==> src/rtl/car_lane.sv <==
// car_lane: one road row of the Frogger LED matrix.
//
// Shows one lit column every PERIOD columns and rotates that pattern by one column per step.
// Steps come from an internal tick counter whose terminal count is chosen at run time by
// speed. The lane can be paused, and a hit freezes it blank (game over) until reset.
//
// Ports:
//   clk    - system clock, all state changes on posedge
//   reset  - synchronous, active-high reset
//   hit    - collision with the frog, level-sampled every clock
//   pause  - 1 holds the tick counter and phase
//   speed  - step rate select, 0 slowest .. 3 fastest
//   pixels - lit-column vector, bit WIDTH-1 is the leftmost column
//   phase  - current pattern phase
//   dead   - 1 while the lane is in the game-over state
module car_lane #(
  parameter int unsigned WIDTH       = 16,
  parameter int unsigned PERIOD      = 4,
  parameter int unsigned TICK_WIDTH  = 10,
  parameter bit          DIR         = 1'b0,
  parameter int unsigned RESET_PHASE = 2,
  localparam int unsigned PW         = (PERIOD > 2) ? $clog2(PERIOD) : 1
) (
  input  logic             clk,
  input  logic             reset,
  input  logic             hit,
  input  logic             pause,
  input  logic [1:0]       speed,
  output logic [WIDTH-1:0] pixels,
  output logic [PW-1:0]    phase,
  output logic             dead
);

  typedef enum logic [0:0] {StRun, StGg} state_e;

  state_e                state_q;
  logic [TICK_WIDTH-1:0] tick_q;
  logic [PW-1:0]         phase_q;
  logic [TICK_WIDTH-1:0] term;
  logic [PW-1:0]         phase_next;

  // (2^TW >> speed) - 1 equals the all-ones value shifted right by speed, since TW >= 4.
  assign term = {TICK_WIDTH{1'b1}} >> speed;

  // Phase stays within 0..PERIOD-1 by explicit wrap in both directions.
  always_comb begin
    phase_next = phase_q;
    if (DIR) begin
      phase_next = (phase_q == PW'(PERIOD - 1)) ? '0 : phase_q + 1'b1;
    end else begin
      phase_next = (phase_q == '0) ? PW'(PERIOD - 1) : phase_q - 1'b1;
    end
  end

  always_ff @(posedge clk) begin
    if (reset) begin
      state_q <= StRun;
      tick_q  <= '0;
      phase_q <= PW'(RESET_PHASE);
    end else begin
      unique case (state_q)
        StRun: begin
          // Hit wins over a coincident step: phase is left untouched on that edge.
          if (hit) begin
            state_q <= StGg;
          end else if (!pause) begin
            // Compare with >= so a speed change to a smaller count steps immediately.
            if (tick_q >= term) begin
              tick_q  <= '0;
              phase_q <= phase_next;
            end else begin
              tick_q <= tick_q + 1'b1;
            end
          end
        end
        StGg: begin
          state_q <= StGg;
        end
        default: begin
          state_q <= StRun;
        end
      endcase
    end
  end

  always_comb begin
    pixels = '0;
    if (state_q == StRun) begin
      for (int i = 0; i < int'(WIDTH); i++) begin
        pixels[i] = ((int'(WIDTH) - 1 - i) % int'(PERIOD)) == int'(phase_q);
      end
    end
  end

  assign phase = phase_q;
  assign dead  = (state_q == StGg);

endmodule

==> config.mk <==
export PLATFORM = ihp-sg13g2
export DESIGN_NAME = car_lane
export DESIGN_NICKNAME = d
export VERILOG_FILES = /design/src/rtl/car_lane.sv
export SDC_FILE = /design/constraint.sdc
export NUM_CORES = 1
export LEC_CHECK = 0
export ABC_AREA = 1
export BUFFER_PORTS_ARGS = -buffer_cell sg13g2_buf_2
export CORE_AREA = 35 35 98 101
export CTS_CLUSTER_DIAMETER = 40
export DETAILED_ROUTE_END_ITERATION = 16
export DIE_AREA = 0 0 133 136
export PLACE_DENSITY = 0.62
export SLEW_MARGIN = 0
export SYNTH_ARGS = -nofsm -noshare
export SYNTH_HDL_FRONTEND = slang
export SYNTH_SLANG_ARGS = --single-unit
==> constraint.sdc <==
create_clock -name clk -period 1.5 [get_ports clk]
set_clock_uncertainty 0.1 [all_clocks]
set_input_delay 0.225 -clock clk [delete_from_list [all_inputs] [get_ports clk]]
set_output_delay 0.225 -clock clk [all_outputs]
set_load 0.02 [all_outputs]
Yosys cells after proc, flatten, opt, wreduce, memory -nomap -nowiden
Index checks and enable logic that the tools add are counted.
{"block": "op_classes", "addsub": 2, "order_cmp": 1, "eq_ne": 3, "shift": 1, "muxes": 5, "bitwise_logic": 3, "reduce_logical": 4}
{"cell": "$mux 16", "n": 1}
{"cell": "$add 10x1->10 const B", "n": 1}
{"cell": "$ge 10x10->1", "n": 1}
{"cell": "$mux 10", "n": 1}
{"cell": "$shr 10x2->10 const A", "n": 1}
{"cell": "$eq 2x2->1 const A", "n": 2}
{"cell": "$logic_not 2->1", "n": 2}
{"cell": "$reduce_and 4->1", "n": 1}
{"cell": "$not 1->1", "n": 3}
{"cell": "$reduce_and 3->1", "n": 1}
{"cell": "$eq 1x2->1 const A", "n": 1}
{"cell": "$mux 2", "n": 1}
{"cell": "$pmux 1 s2", "n": 1}
{"cell": "$sub 2x1->2 const B", "n": 1}
{"cell": "$mux 1", "n": 1}
{"block": "totals", "register_bits": 13, "inputBits": 6, "output_inout_bits": 19, "word_cells": 22}

Longest topological paths before layout
Gate-level depths: netlist of the first run.
{"block": "depth", "depth_word": 3, "mapped_depth": 9, "ltp_nobuf": 9}

Worst setup path before layout of the first run
Ideal clock, no wire load.
{"block": "synth_path", "kind": "register to output", "start": "register phase_q[0] (netlist: phase[0])", "end": "output port pixels[12]", "arrival_time_ns": 0.847, "required_time_ns": 1.175, "path_slack_ns": 0.328, "path_stages_with_launch": 4, "cell_sequence": "dfrbpq_1 -> inv_1 -> nor3_1 -> buf_1"}
{"block": "synth_between", "elab_chain_cells": 2}
{"element": "from (decl)", "line": "38", "source": "logic [PW-1:0] phase_q;"}
{"element": "from (signal assigned)", "line": "59", "source": "phase_q <= PW'(RESET_PHASE);"}
{"element": "from (signal assigned)", "line": "70", "source": "phase_q <= phase_next;"}
{"element": "$eq 1x2->1", "line": "90", "source": "pixels[i] = ((int'(WIDTH) - 1 - i) % int'(PERIOD)) == int'(phase_q);"}
{"element": "$mux 16", "line": "88", "source": "if (state_q == StRun) begin"}
{"element": "to (decl)", "line": "29", "source": "output logic [WIDTH-1:0] pixels,"}
Every way passes these cells.

Worst setup path in the final report of the first run
{"block": "layout_path", "start": "register tick_q[5]", "end": "register tick_q[2]"}
{"block": "layout_between", "elab_chain_cells": 2}
{"element": "from (decl)", "line": "37", "source": "logic [TICK_WIDTH-1:0] tick_q;"}
{"element": "from (signal assigned)", "line": "72", "source": "tick_q <= tick_q + 1'b1;"}
{"element": "$ge 10x10->1", "line": "68", "source": "if (tick_q >= term) begin"}
{"element": "$mux 10", "line": "68"}
Every way passes these cells.
A chain may end at the register's enable or synchronous reset.

==> flow_summary_export.csv, run 1 <==
group,metric,value,unit
outcome,status,"finished clean",
finish,finish.utilization,43.7,%
floorplanning,chipWidth,133,µm
sta,slew_violations,0,
clocking,htree_num_levels,1,
grt,busiest_layer,"Metal2",
worst_hold_path,worstHoldStart,"reset",
grt,overflow,0,
finish,final_common_cell,"buf_2",
grt,grt_pass1_vias,668,
setup_path,cp.arrival,1210,ps
yosys,yosysTopAreaCell,"dfrbpq_1",
yosys,synth-compound-area-share,5.17,%
yosys,synth_top_area_share,45.3,%
floorplanning,taps,0,
setup_path,worst-setup-path-type,"reg -> reg",
drt,detail_route.wirelength,3000,µm
finish,nNetsFinal,138,
sta,drv_fanout,0,
drt,wl_per_cell,22.9,µm
setup_path,rr_startpoint,"tick_q[5]",
floorplanning,die_height,136,µm
setup_path,critPathRequiredTime,1460,ps
drt,drc,0,
finish,diodes,0,
sta,max_slew_margin,91.2,%
setup_path,rrSetupSlack,250,ps
sta,rsz0062_at_grt,"no",
setup_path,cp_max_fo,6,
flow_run,maxCapViolCount,0,
yosys,synthFlopType,"dfrbpq_1",
clocking,cts_tree,"built",
drt,first_iter_violations,25,
floorplanning,io_pins,25,
yosys,yosysWarnings,1,
setup_path,r2r_cells,9,
placed_design,dpl.hpwl,2570,µm
yosys,syn-cell-area,1400,µm²
grt,use_metal4,0,%
sta,final.period_utilization,83.4,%
yosys,synthCells,102,
finish,drive_above_1_share,26.0,%
finish,syn_to_final_growth,18.2,%
pwr,irDropWorstVdd,4.11,mV
sta,hold_viol,0,
sta,tns,0,ps
drt,ant_nets,0,
grt,grt_use_total,2.25,%
sta,setup_viol,0,
worst_hold_path,hold_class,"in -> reg",
yosys,ys_types,20,
clocking,cts.sinks,13,
drt,drt_pass1_iterations,4,
grt,grt_max_degree,9,
clocking,clk_latency,170,ps
setup_path,crit_path_end_kind,"register",
finish,layout_common_cells,"buf_2 (27), nand2_1 (14), dfrbpq_1 (13), tiehi (13), nor2_1 (10)",
yosys,synth_seq_cells,13,
setup_path,worst_setup_path_start_kind,"register",
grt,grtUsagemetal3,3.58,%
clocking,path_clk_slew,80,ps
worst_hold_path,holdPathEnd,"phase[0]",
clocking,cts_buffers,3,
yosys,synth_mux_area_share,0,%
floorplanning,design.die.area,18100,µm²
floorplanning,core.rowCount,16,
worst_hold_path,holdPathStages,2,
grt,antenna_found_initial,0,
pwr,power.leakage,0.138,µW
floorplanning,core_area,3800,µm²
pwr,finalPower,615,µW
clocking,clk_path_buf_depth,2,
clocking,cts_hold_buf,0,
clocking,cts_setup_buffers,0,
sta,tightest_slew,220,ps
clocking,cts-resized-gates,0,
setup_path,r2r-end,"tick_q[2]",
yosys,synth_xor_area_share,4.13,%
placed_design,gp_congestion,0.531,
yosys,syn_area_per_cell,13.8,µm²
sta,min_period,1250,ps
floorplanning,start_util,36.9,%
sta,fmax,800,MHz
drt,via_per_inst,5.21,
yosys,yosysSeqAreaShare,45.3,%
grt,use_metal2,5.65,%
clocking,clock-root-buffer,"buf_2",
yosys,synth_comb_area_leader,"simple AND/OR/NAND/NOR gates",
yosys,yosys.area_share.simple,35.7,%
drt,vias,682,
pwr,power_density,370,nW/µm²
grt,grt_pass1_wl,4330,µm
placed_design,portBuffers,24,
yosys,synthTopCellsByArea,"dfrbpq_1 (45%), nand2_1 (7.2%), buf_1 (6.2%), a21oi_1 (5.2%), nand3_1 (5.2%)",
[kinds of logic after synthesis]
| kind of cell | after synthesis |
|---|---|
| and+or+nand+nor | 57 |
| buffers and inverters | 19 |
| DFF | 13 |
| AOI/OAI and AO/OA | 8 |
| xor gates and xnor gates | 4 |
| other | 1 |
[cell type report]
type | count | area, µm²
timing repair buffer | 26 | 232
fill | 249 | 2140
multi-input combinational | 69 | 631
clock inverter | 1 | 5.44
inverter | 6 | 32.7
tie | 13 | 94.3
clock buffer | 3 | 27.2
sequential | 13 | 637
[Yosys cell counts (2+ instances only)]
library cell,number
inv_1,6
xnor2_1,2
nand2b_1,2
a21oi_1,8
nand3_1,8
dfrbpq_1,13
nand4_1,4
xor2_1,2
buf_1,12
nor2b_1,4
nand2_1,14
nor2_1,10
nand2_2,4
nor3_1,7
[flip-flops by register name (all words and copies together), names as in the netlist]
signal and flops:
dead 1, phase 2, tick_q 10
[per-layer routing]
layer,wire (µm),vias to the layer above,part of all wire (%)
Metal4,29,0,0.97
Metal2,1660,298,55
Metal3,1320,6,44
Metal1,-,378,-
Metal5,0,-,0
[power breakdown]
part	internal (µW)	switching, µW
logic	12.0	24.3
clock network	42.2	68.8
registers	464	3.30
total	518	96.4
[how the worst max path moves through the flow]
stage,startpoint,end,slack [ps],cells after the start
2_1_floorplan,phase[0],pixels[12],330,3
3_3_place_gp,tick_q[0],tick_q[1],260,8
3_5_place_dp,tick_q[0],tick_q[1],250,9
4_1_cts,tick_q[5],tick_q[2],230,9
5_1_grt,tick_q[5],tick_q[2],110,9
6_report,tick_q[5],tick_q[2],250,9
[per-stage QoR]
step	cells	worst slack (ps)	area [µm²]	hold slack, ps
after floorplan	114	328	1490	178
after global placement	127	256	1630	215
after detailed placement	127	250	1630	211
after CTS	131	227	1660	88.2
after global routing	131	111	1660	87.2
final	131	250	1660	102
[critical path, cell delays in order (launching register included)]
cell	delay (ps)
dfrbpq_1	230
nand2_1	80
nor2_2	80
nand3_1	140
nor3_2	110
nor2_1	60
nand2_2	50
nand3_1	130
nand2_2	100
nor3_1	50
Power figures use the tool's default switching activity.
==> inputs of run 2 (changes only) <==
==> constraint.sdc (replaced) <==
create_clock -name clk -period 1.27 [get_ports clk]
set_clock_uncertainty 0.1 [all_clocks]
set_input_delay 0.1905 -clock clk [delete_from_list [all_inputs] [get_ports clk]]
set_output_delay 0.1905 -clock clk [all_outputs]
set_load 0.02 [all_outputs]
==> flow_summary_export.csv, run 2 (synthesized netlist as in run 1, its figures left out) <==
group,metric,value,unit
outcome,status,"finished clean",
clocking,clk_path_buf_depth,2,
drt,ant_nets,0,
drt,drt_pass1_iterations,4,
pwr,switching_share,16.7,%
setup_path,rr_startpoint,"tick_q[2]",
drt,detail_route.wirelength,3350,µm
setup_path,rrSetupSlack,20,ps
sta,fmax,803,MHz
clocking,htree_num_levels,1,
pwr,power_frac_seq,74.5,%
drt,first_iter_violations,45,
grt,grt_pass1_vias,706,
pwr,pwr-share-comb,6.8,%
placed_design,dpl-instance-area,1650,µm²
pwr,power_density,415,nW/µm²
clocking,path_clk_slew,80,ps
sta,rsz0062_at_grt,"yes",
sta,tightest_slew,220,ps
sta,setup_viol,0,
pwr,clkPwrFrac,18.8,%
sta,tns,0,ps
finish,largest_register,"tick_q",
setup_path,worst-setup-path-type,"reg -> reg",
floorplanning,start_util,36.9,%
setup_path,critPathSlowestCell,"dfrbpq_2",
clocking,cts_buffers,3,
placed_design,gp_congestion,0.534,
drt,wl_metal2,1940,µm
worst_hold_path,hold_class,"in -> reg",
worst_hold_path,holdPathStages,2,
pwr,internal_power,616,µW
clocking,cts.sinks,13,
finish,design_area,1780,µm²
finish,largest_register_ffs,10,
clocking,clk_latency,180,ps
sta,hold_viol,0,
grt,overflow,0,
floorplanning,core.rowCount,16,
placed_design,dp_cells,130,
worst_hold_path,holdPathEnd,"phase[0]",
setup_path,worst_setup_path_start_kind,"register",
setup_path,cp.arrival,1210,ps
finish,syn_to_final_growth,26.9,%
drt,drc,0,
sta,final.period_utilization,98.1,%
floorplanning,io_pins,25,
sta,drv_fanout,0,
drt,wl_per_cell,23.6,µm
floorplanning,chipWidth,133,µm
flow_run,maxCapViolCount,0,
finish,final_cells,142,
grt,grt_pass1_wl,4510,µm
setup_path,cp_top_family,"simple AND/OR/NAND/NOR gates",
finish,finish.utilization,46.9,%
floorplanning,design.die.area,18100,µm²
drt,maxUsedRoutingLayer,"Metal4",
sta,min_period,1250,ps
pwr,p_sw,124,µW
drt,metal4_length,108,µm
clocking,cts_tree,"built",
floorplanning,core_area,3800,µm²
setup_path,critPathRequiredTime,1240,ps
finish,final_common_cell,"buf_2",
setup_path,path_buf_inv,0,
sta,max_slew_margin,91.2,%
setup_path,r2r_cells,9,
finish,nNetsFinal,149,
placed_design,dpl.hpwl,2560,µm
placed_design,portBuffers,24,
sta,slew_violations,0,
drt,via_per_inst,5.06,
grt,grt_max_degree,8,
clocking,clock-root-buffer,"buf_2",
grt,grt_use_total,2.35,%
pwr,irDropWorstVdd,2.21,mV
pwr,finalPower,740,µW
setup_path,cp.depth,9,
setup_path,critPathMostFrequentCell,"nand2_2",
finish,drive_above_1_share,32.4,%
setup_path,cpPeakStageDelay,220,ps
floorplanning,die_height,136,µm
setup_path,crit_path_end_kind,"register",
worst_hold_path,worstHoldStart,"reset",
grt,antenna_found_initial,0,
drt,vias,718,
pwr,power.leakage,0.130,µW
clocking,cts_hold_buf,0,
floorplanning,taps,0,
drt,metal3_length,1300,µm
finish,layout_common_cells,"buf_2 (27), nand2_1 (13), tiehi (13), buf_1 (13), nor2_1 (9)",
setup_path,r2r-end,"tick_q[5]",
finish,diodes,0,
setup_path,worstPathCellList,"nand2_2 > nor2_2 > nand3_1 > nor3_2 > nor2_2 > nand2_2 > nand3_1 > nand2_2 > nor2_1",
setup_path,cp_max_fo,6,
[run 2: cell count changes in the layout (fill, tap and decap cells not counted), moves of 3 or more]
cell / change
buf_1: +11
dfrbpq_1: -7
dfrbpq_2: +7
nor3_1: -3
nor3_2: +3
[run 2: power by group through the flow]
stage               sequential (µW)  combinational [µW]  clock, µW
floorplan                       564                24.7          0
global placement                562                46.8          0
detailed placement              562                47.9          0
CTS                             549                48.0        140
global route                    549                56.8        158
finish                          551                50.1        139
[run 2: worst register-to-register path: stages, from the launching register on]
cell and delay (ps):
dfrbpq_2 220, nand2_2 60, nor2_2 70, nand3_1 150
nor3_2 150, nor2_2 50, nand2_2 40, nand3_1 130
nand2_2 100, nor2_1 50
[run 2: how the worst max path moves through the flow]
stage | startpoint | end | slack, ps
finish | tick_q[2] | tick_q[5] | 20
global placement | tick_q[5] | tick_q[1] | 70
detailed placement | tick_q[5] | tick_q[1] | 30
global route | tick_q[0] | tick_q[5] | -90
CTS | tick_q[5] | tick_q[1] | 5
floorplan | phase[0] | pixels[12] | 130
[run 2: area by class of cell]
| cell class | count | area (µm²) |
|---|---|---|
| clock buffer | 3 | 27.2 |
| clock inverter | 1 | 5.44 |
| inverter | 6 | 32.7 |
| tie | 13 | 94.3 |
| timing repair buffer | 37 | 312 |
| multi-input combinational | 69 | 660 |
| sequential | 13 | 650 |
| fill | 245 | 2020 |
[run 2: metal layers]
layer / global-route usage (%) / vias up
Metal1: - / 397
Metal2: 6.16 / 307
Metal3: 3.56 / 14
Metal4: 0 / 0
Metal5: 0 / -
[run 2: repair_timing]
action / 4_1_cts / 5_1_grt
gates resized for setup: 0 / 12
setup buffers: 0 / 8
endpoints found under the hold margin: 0 / 0
endpoints found under the setup margin: 0 / 17
[run 2: stage by stage]
stage	hold slack, ps	setup slack [ps]
2_1_floorplan	143	133
3_3_place_gp	209	70.9
3_5_place_dp	211	28.0
4_1_cts	63.7	4.88
5_1_grt	52.4	-91.5
6_report	59.8	24.6
==> inputs of run 3 (changes only) <==
--- a/config.mk
+++ b/config.mk
@@ -7,11 +7,12 @@
 export LEC_CHECK = 0
 export ABC_AREA = 1
 export BUFFER_PORTS_ARGS = -buffer_cell sg13g2_buf_2
-export CORE_AREA = 35 35 98 101
+export CORE_AREA = 24 24 87 90
 export CTS_CLUSTER_DIAMETER = 40
 export DETAILED_ROUTE_END_ITERATION = 16
-export DIE_AREA = 0 0 133 136
+export DIE_AREA = 0 0 111 114
 export PLACE_DENSITY = 0.62
+export SETUP_SLACK_MARGIN = 0.02
 export SLEW_MARGIN = 0
 export SYNTH_ARGS = -nofsm -noshare
 export SYNTH_HDL_FRONTEND = slang
==> flow_summary_export.csv, run 3 (synthesized netlist as in run 1, its figures left out) <==
group,metric,value,unit
floorplanning,core_area,3800,µm²
sta,tightest_slew,205,ps
flow_run,maxCapViolCount,0,
floorplanning,taps,0,
pwr,p_sw,118,µW
drt,maxUsedRoutingLayer,"Metal4",
placed_design,dpl.hpwl,2300,µm
floorplanning,die_height,114,µm
clocking,clk_path_buf_depth,2,
setup_path,path_buf_inv,0,
drt,drc,0,
clocking,htree_num_levels,1,
drt,drt_pass1_iterations,4,
finish,syn_to_final_growth,30.0,%
grt,grt_max_degree,8,
sta,setup_slack,28.1,ps
placed_design,portBuffers,24,
clocking,clk_latency,170,ps
grt,overflow,0,
sta,setup_viol,0,
pwr,power_frac_seq,75.1,%
finish,nNetsFinal,152,
pwr,switching_share,16.0,%
clocking,cts_hold_buf,0,
setup_path,critPathMostFrequentCell,"nand2_2",
clocking,cts_buffers,3,
sta,fmax,805,MHz
drt,wl_metal2,1810,µm
setup_path,cp.arrival,1200,ps
grt,grt_use_total,3.35,%
sta,drv_fanout,0,
setup_path,worst_setup_path_start_kind,"register",
pwr,finalPower,734,µW
drt,via_per_inst,5.14,
clocking,clock-root-buffer,"buf_2",
finish,largest_register_ffs,10,
finish,layout_common_cells,"buf_2 (27), buf_1 (16), tiehi (13), nand2_1 (12)",
pwr,internal_power,616,µW
clocking,cts_tree,"built",
sta,hold_viol,0,
floorplanning,io_pins,25,
clocking,path_clk_slew,70,ps
floorplanning,design.die.area,12700,µm²
sta,min_period,1240,ps
placed_design,post-place-ws,20.8,ps
drt,metal4_length,47,µm
setup_path,critPathRequiredTime,1230,ps
finish,drive_above_1_share,34.5,%
sta,rsz0062_at_grt,"yes",
pwr,power.leakage,0.128,µW
grt,antenna_found_initial,0,
floorplanning,chipWidth,111,µm
placed_design,gp_congestion,0.565,
pwr,pwr-share-comb,6.7,%
drt,wl_per_cell,20.7,µm
setup_path,cp_top_family,"simple AND/OR/NAND/NOR gates",
sta,slew_violations,0,
outcome,status,"finished clean",
drt,vias,746,
sta,final.period_utilization,97.8,%
setup_path,cp_max_fo,6,
finish,largest_register,"tick_q",
pwr,irDropWorstVdd,2.60,mV
setup_path,cpPeakStageDelay,210,ps
grt,grt_pass1_vias,730,
floorplanning,start_util,36.9,%
pwr,power_density,402,nW/µm²
setup_path,critPathSlowestCell,"dfrbpq_2",
clocking,cts.sinks,13,
setup_path,worst-setup-path-type,"reg -> reg",
sta,tns,0,ps
finish,diodes,0,
floorplanning,core.rowCount,16,
drt,metal3_length,1130,µm
setup_path,worstPathCellList,"nand2_2 > nor2_2 > nand3_1 > nor3_2 > nor2_2 > nand2_2 > nand3_1 > nand2_2 > nor3_2",
drt,ant_nets,0,
pwr,clkPwrFrac,18.2,%
sta,hold_ws,66.4,ps
drt,detail_route.wirelength,3000,µm
setup_path,crit_path_end_kind,"register",
finish,final_common_cell,"buf_2",
sta,max_slew_margin,91.8,%
worst_hold_path,hold_class,"in -> reg",
drt,first_iter_violations,42,
grt,grt_pass1_wl,4570,µm
==> run 3: timing repair <==
item,4_1_cts,5_1_grt
resized for setup,8,8
pin swaps,3,4
hold endpoints to repair,0,0
endpoints found under the setup margin,5,18
setup buffers,7,4
==> run 3: layout make-up <==
class | count | area (µm²)
inverter | 6 | 32.7
clock inverter | 1 | 5.44
sequential | 13 | 650
multi-input combinational | 69 | 682
timing repair buffer | 40 | 334
clock buffer | 3 | 27.2
fill | 242 | 1980
tie | 13 | 94.3
==> run 3: power by group through the flow <==
stage	combinational, µW	clock, µW	sequential [µW]
after detailed placement	47.0	0	562
final	49.4	133	551
after floorplan	24.7	0	564
after CTS	48.0	141	550
after global routing	54.7	161	548
after global placement	46.3	0	561
==> run 3: worst paths after layout <==
path | startpoint | end | slack (ps) | cells after the start
worst min register to register | tick_q[8] | tick_q[8] | 230 | 2
worst min-delay path | reset | phase[0] | 70 | 2
worst max register to register | tick_q[2] | tick_q[2] | 30 | 9
worst max-delay path | tick_q[2] | tick_q[2] | 30 | 9
==> run 3: metrics by stage <==
step / cells / cell area, µm² / utilization [%]
final: 145 / 1830 / 48.0
after global routing: 145 / 1830 / 48.0
after CTS: 141 / 1750 / 46.0
after detailed placement: 130 / 1650 / 43.4
after global placement: 130 / 1650 / 43.4
after floorplan: 114 / 1490 / -
==> run 3: layer usage <==
metal | track usage [%] | up-vias
Metal1 | - | 408
Metal2 | 9.56 | 321
Metal3 | 4.55 | 17
Metal4 | 0 | 0
Metal5 | 0 | -
